**src/rtl/sat_counter.sv**
```systemverilog
// Up-counter that holds at all-ones; clr has priority over inc.
module sat_counter #(
  parameter int W = 4
) (
  input  logic         clock,
  input  logic         clr,
  input  logic         inc,
  output logic [W-1:0] q
);
  always_ff @(posedge clock) begin
    if (clr)                  q <= '0;
    else if (inc && q != '1) q <= q + 1'b1;
  end
endmodule

```
**config.mk**
```make
export PLATFORM = ihp-sg13g2
export DESIGN_NAME = sat_counter
export DESIGN_NICKNAME = d
export VERILOG_FILES = /design/src/rtl/sat_counter.sv
export SDC_FILE = /design/constraint.sdc
export NUM_CORES = 1
export LEC_CHECK = 0
export BUFFER_PORTS_ARGS = -buffer_cell sg13g2_buf_2
export CORE_AREA = 18 18 81 84
export CTS_CLUSTER_SIZE = 5
export DETAILED_ROUTE_END_ITERATION = 10
export DIE_AREA = 0 0 99 102
export GPL_TIMING_DRIVEN = 0
export PLACE_DENSITY = 0.3
export SLEW_MARGIN = 20
export SYNTH_ARGS = -nofsm -noshare
export SYNTH_HDL_FRONTEND = slang
export SYNTH_SLANG_ARGS = --single-unit
```
**constraint.sdc**
```tcl
create_clock -name clock -period 0.9 [get_ports clock]
set_input_delay 0.18 -clock clock [delete_from_list [all_inputs] [get_ports clock]]
set_output_delay 0.18 -clock clock [all_outputs]
set_load 0.05 [all_outputs]
```
; Word-level counts from Yosys, hierarchy flattened
; Index checks and enable logic that the tools add are counted.
[totals]
inputBits = 3
elab_cells = 4
romBits = 0
mem_count = 0
reg_bits = 4
latchBits = 0
output_inout_bits = 4
ram_bits = 0
[op_classes]
n_addsub = 1
shifts = 0
eq_ne = 1
n_lt_le_gt_ge = 0
mux = 0
reduce_logical = 1
div = 0
n_mul = 0
n_bitwise = 0
[ops]
columns = op, count
row1 = 4-bit by 1-bit adder with 4-bit output (second input constant), 1
row2 = 4-bit inequality test (second input constant), 1
row3 = 1-bit logical AND, 1

; Logic depth before layout (Yosys ltp)
; Gate-level depths: netlist (run 1).
[logic_depth]
word_depth = 2
mapped_depth = 3
ltp_nobuf = 3

; Worst setup path after synthesis (run 1)
; No wires, ideal clock.
[synth_path]
path_type = flip-flop to flip-flop
start = reg q[0]
end = reg q[3]
t_arrival_ns = 0.700
synth_period_minus_slack_ns = 0.820
required_ns = 0.780
setup_ns = 0.120
path_stages_with_launch = 4
path_buffers = 0
setup_slack_ns = 0.080
path_cell_list = dfrbpq_1 -> nand3_1 -> or2_1 -> a21oi_2
[synth_via]
elab_chain_cells = 2
elab_cells_between_ends = 3
cone_classes = add/sub (1) / eq/ne (1) / reduce/logical (1)
[synth_lines]
columns = element, line_no
row1 = "start, declared", 8  ; output logic [W-1:0] q
row2 = "start signal, assigned", 12  ; else if (inc && q != '1) q <= q + 1'b1;
row3 = branches (longest 2 deep; another with 4-bit by 1-bit adder with 4-bit output), --
; Parallel ways; which one is timed is not known.
; A chain may end at the register's enable or synchronous reset.

; Worst setup path after layout (run 1)
[layout_path]
start = reg q[3]
end = out q[3]
; No word-level cell between the ends.

==> results of run 1 <==
==> power groups by stage <==
stage               clock (W)  combinational, W  sequential [W]
detailed placement          0         0.0000312        0.000256
floorplan                   0        0.00000791        0.000266
global placement            0         0.0000314        0.000256
CTS                  0.000117         0.0000313        0.000253
global route         0.000134         0.0000340        0.000254
finish               0.000111         0.0000308        0.000253
==> cells by family after synthesis <==
family	Yosys count	share of synthesized area
buffers and inverters	2	0.0314
other	1	0.0209
AND/OR/NAND/NOR	10	0.288
AO/OA/AOI/OAI	3	0.0942
flip-flops	4	0.565
==> path summary, 6_finish.rpt <==
path	depth (start not counted)	endpoint	slack (ns)
setup / recovery	1	q[3]	0.19
hold / removal	2	q[3]	0.19
setup reg to reg	3	q[3]	0.21
hold reg to reg	2	q[1]	0.32
==> layout make-up <==
class	count	area, um2
Inverter	2	10.9
Tie cell	4	29.0
Sequential cell	4	196
Timing Repair Buffer	6	54.4
Clock buffer	3	27.2
Multi-Input combinational cell	13	132
Fill cell	313	3560
==> metal layers <==
layer | share of wire | GRT usage | wire (um)
Metal2 | 0.54 | 0.0339 | 369
Metal3 | 0.46 | 0.0152 | 309
Metal4 | 0 | 0 | 0
Metal5 | 0 | 0 | 0
==> metrics by stage <==
stage                     area [um2]  total power, W  cells
after detailed placement         423        0.000287     29
after floorplan                  368        0.000274     23
after global routing             450        0.000422     32
after global placement           423        0.000287     29
after CTS                        450        0.000402     32
final                            450        0.000395     32
==> cells in the mapped netlist <==
library cell,n
inv_1,2
and2_1,1
nor2_1,1
tiehi,1
nor3_1,3
and3_1,1
nand3_1,2
or2_1,1
nor3_2,1
a21oi_1,2
dfrbpq_1,4
a21oi_2,1
==> results.json, run 1 <==
{
  "p_sw_w": 0.0000717,
  "via_count": 160,
  "path_cells": "buf_2",
  "relSlewSlack": 0.945,
  "rows": 17,
  "grt_max_degree": 6,
  "antenna_cells": 0,
  "grt_pass1_wl_um": 1040,
  "die_y_um": 102,
  "p_clk_frac": 0.282,
  "tap_cells": 0,
  "p_comb_frac": 0.078,
  "clockBufferDepth": 2,
  "ys_ff_latch": 4,
  "syn_area_um2": 347,
  "cts_resized": 0,
  "grt_pass1_vias": 142,
  "grt_usage": 0.0118,
  "arrival_ns": 0.53,
  "layout_common_cells": "buf_2, dfrbpq_1, tiehi",
  "crit_path_top_delay_cell": "dfrbpq_1",
  "p_int_w": 0.000324,
  "status": "completed",
  "layout_commonest_cell": "buf_2",
  "die_w_um": 99,
  "crit_buf_inv": 1,
  "pre_cts_ws_ns": 0.171,
  "antenna_found_initial": 0,
  "yosysSeqAreaShare": 0.565,
  "nNetsFinal": 37,
  "min_from": "clr",
  "cts_sinks": 4,
  "min_period_ns": 0.713,
  "h-tree-depth": 1,
  "cpLargestDelayFamily": "flip-flops",
  "die-area_mm2": 0.0101,
  "cpPeakStageDelay_ns": 0.22,
  "drv_fanout": 0,
  "worst_hold_slack_ns": 0.195,
  "avgSynthCellArea_um2": 17.3,
  "critPathLaunchType": "flop",
  "p_leak_nw": 221,
  "final_hold_viol_count": 0,
  "post-route-period-util": 0.793,
  "setup.worst_path.class": "flop to primary output",
  "overflow": 0,
  "cts_hold_buf": 0,
  "top_regs": "q (4)",
  "switching_share": 0.181,
  "cts_tree": "done",
  "routed_via_density": 5.00,
  "area_growth_pct": 29.8,
  "routed_wl_um": 679,
  "maxCapViolations": 0,
  "critPathRequiredTime_ns": 0.72,
  "max_freq_mhz": 1400,
  "yosysWarningCount": 1,
  "post_drt_wl_per_cell_um": 21.2,
  "io_buffers": 6,
  "setup.worst_path.end_class": "primary output",
  "yosys-top-cells-area": "dfrbpq_1, nor3_1, a21oi_1",
  "drive_gt1_frac": 0.344,
  "fin_skew_ns": 0.00345,
  "clock_latency_ns": 0.14,
  "timing.rr.start": "q[0]",
  "drtPass1Iterations": 2,
  "synth_top_cell_area_share": 0.565,
  "setup-tns-final_ns": 0,
  "largest_reg_flops": 4,
  "drt-initial-drc-count": 8,
  "postCtsSetupRepairBufs": 0,
  "rsz0062_at_grt": "no",
  "synth_cells": 20,
  "min_path_type": "input pin to flop",
  "routabilityCongestion": 0.439,
  "path_max_fanout": 5,
  "root_buffer": "buf_2",
  "slew_violations": 0,
  "ant_nets": 0,
  "worst_pin_slew_ns": 0.138,
  "worst_slack_ns": 0.187,
  "setup_viol": 0,
  "top_register": "q",
  "cts_buffers": 3,
  "seqPwrFrac": 0.640,
  "cp-startpoint": "q[3]",
  "fin_util": 0.112,
  "clkTransAtPathRegs_ns": 0.03,
  "yosysUniqueCellTypes": 12,
  "start_util": 0.0864,
  "drcViolationCount": 0,
  "core_area_mm2": 0.00401,
  "vdd.ir_drop.worst_mv": 1.10,
  "power_density_mw_per_mm2": 879,
  "io_pins": 7,
  "yosys.area.top_type": "dfrbpq_1"
}
(Power assumes the default switching activity.)
==> inputs of run 2 (changes only) <==
==> constraint.sdc (replaced) <==
create_clock -name clock -period 0.8 [get_ports clock]
set_input_delay 0.16 -clock clock [delete_from_list [all_inputs] [get_ports clock]]
set_output_delay 0.16 -clock clock [all_outputs]
set_load 0.05 [all_outputs]
==> run 2 against run 1 <==
- setup slack worse by 0.085 ns
- routed wire length rose by 10%
- sequential share of layout area down 0.24 points
- via count is 3.1% higher
==> results.json, run 2 (same netlist as run 1, synthesis figures left out) <==
{
  "h-tree-depth": 1,
  "grt_max_degree": 6,
  "postCtsSetupRepairBufs": 0,
  "dp.cells": 29,
  "ant_nets": 0,
  "switching_share": 0.183,
  "slew_violations": 0,
  "grt_usage": 0.0129,
  "fin_cells": 33,
  "root_buffer": "buf_2",
  "multiInputGateArea_um2": 132,
  "die_w_um": 99,
  "seq_area_um2": 200,
  "routabilityCongestion": 0.439,
  "drcViolationCount": 0,
  "antenna_cells": 0,
  "seqPwrFrac": 0.616,
  "cts_resized": 0,
  "nNetsFinal": 37,
  "clockBufferDepth": 2,
  "fillers": 310,
  "cts_sinks": 4,
  "die_y_um": 102,
  "cts_buffers": 3,
  "drtPass1Iterations": 2,
  "maxCapViolations": 0,
  "pre_cts_ws_ns": 0.0923,
  "crit_buf_inv": 1,
  "dr_wl_metal4_um": 0,
  "setup.worst_path.class": "flop to primary output",
  "crit_path_top_delay_cell": "dfrbpq_1",
  "clock_latency_ns": 0.14,
  "setup.worst_path.end_class": "primary output",
  "cts_hold_buf": 0,
  "p_sw_w": 0.0000852,
  "drive_gt1_frac": 0.394,
  "critPathRequiredTime_ns": 0.64,
  "clkTransAtPathRegs_ns": 0.04,
  "top_regs": "q (4)",
  "min_period_ns": 0.698,
  "worst_hold_slack_ns": 0.175,
  "path_max_fanout": 5,
  "via_count": 165,
  "core_area_mm2": 0.00401,
  "routed_wl_um": 747,
  "antenna_found_initial": 0,
  "worst_pin_slew_ns": 0.152,
  "fin_util": 0.115,
  "post_drt_wl_per_cell_um": 22.6,
  "drv_fanout": 0,
  "p_leak_nw": 221,
  "fin_skew_ns": 0.00471,
  "p_int_w": 0.000380,
  "layout_common_cells": "buf_2, tiehi, nor3_1",
  "drt-metal2-wl_um": 426,
  "largest_reg_flops": 4,
  "worst_slack_ns": 0.102,
  "power_density_mw_per_mm2": 1010,
  "area_growth_pct": 33.0,
  "routed_via_density": 5.00,
  "routed.top_layer": "Metal3",
  "relSlewSlack": 0.939,
  "cts_tree": "done",
  "drt-initial-drc-count": 16,
  "path_cells": "buf_2",
  "vdd.ir_drop.worst_mv": 1.79,
  "rsz0062_at_grt": "no",
  "setup_viol": 0,
  "max_freq_mhz": 1430,
  "io_pins": 7,
  "grt_pass1_wl_um": 1190,
  "start_util": 0.0864,
  "cpPeakStageDelay_ns": 0.23,
  "top_register": "q",
  "p_clk_frac": 0.308,
  "p_comb_frac": 0.076,
  "overflow": 0,
  "tap_cells": 0,
  "final_hold_viol_count": 0,
  "post-route-period-util": 0.873,
  "die-area_mm2": 0.0101,
  "layout_commonest_cell": "buf_2",
  "rows": 17,
  "min_path_type": "input pin to flop",
  "cpLargestDelayFamily": "flip-flops",
  "io_buffers": 6,
  "status": "completed",
  "critPathLaunchType": "flop",
  "grt_pass1_vias": 181,
  "arrival_ns": 0.54,
  "setup-tns-final_ns": 0,
  "wl_metal3_um": 321
}
==> run 2: power groups by stage <==
stage / sequential [W] / clock (W) / combinational, W
after floorplan: 0.000302 / 0 / 0.00000886
after global placement: 0.000290 / 0 / 0.0000354
after detailed placement: 0.000290 / 0 / 0.0000354
after CTS: 0.000287 / 0.000152 / 0.0000358
after global routing: 0.000288 / 0.000166 / 0.0000390
final: 0.000287 / 0.000143 / 0.0000353
==> run 2: final cells by class <==
| class | count | share of cell area |
|---|---|---|
| Multi-Input combinational cell | 13 | 0.287 |
| Tie cell | 4 | 0.0630 |
| Sequential cell | 4 | 0.433 |
| Clock buffer | 4 | 0.0748 |
| Timing Repair Buffer | 6 | 0.118 |
| Inverter | 2 | 0.0236 |
==> run 2: worst paths after layout <==
path,startpoint,to,slack (ns),cells after the start
hold reg to reg,q[1],q[1],0.31,2
setup reg to reg,q[1],q[2],0.12,3
hold / removal,clr,q[3],0.17,2
setup / recovery,q[3],q[3],0.10,1
==> run 2: per-layer routing <==
metal,vias to the layer above,track usage
Metal3,0,0.0190
Metal5,-,0
Metal4,0,0
Metal2,71,0.0343
Metal1,94,-
==> run 2: metrics by stage <==
| step | power (W) | instance area [um2] |
|---|---|---|
| finish | 0.000466 | 461 |
| global route | 0.000493 | 461 |
| CTS | 0.000475 | 461 |
| global placement | 0.000326 | 426 |
| detailed placement | 0.000325 | 426 |
| floorplan | 0.000311 | 372 |
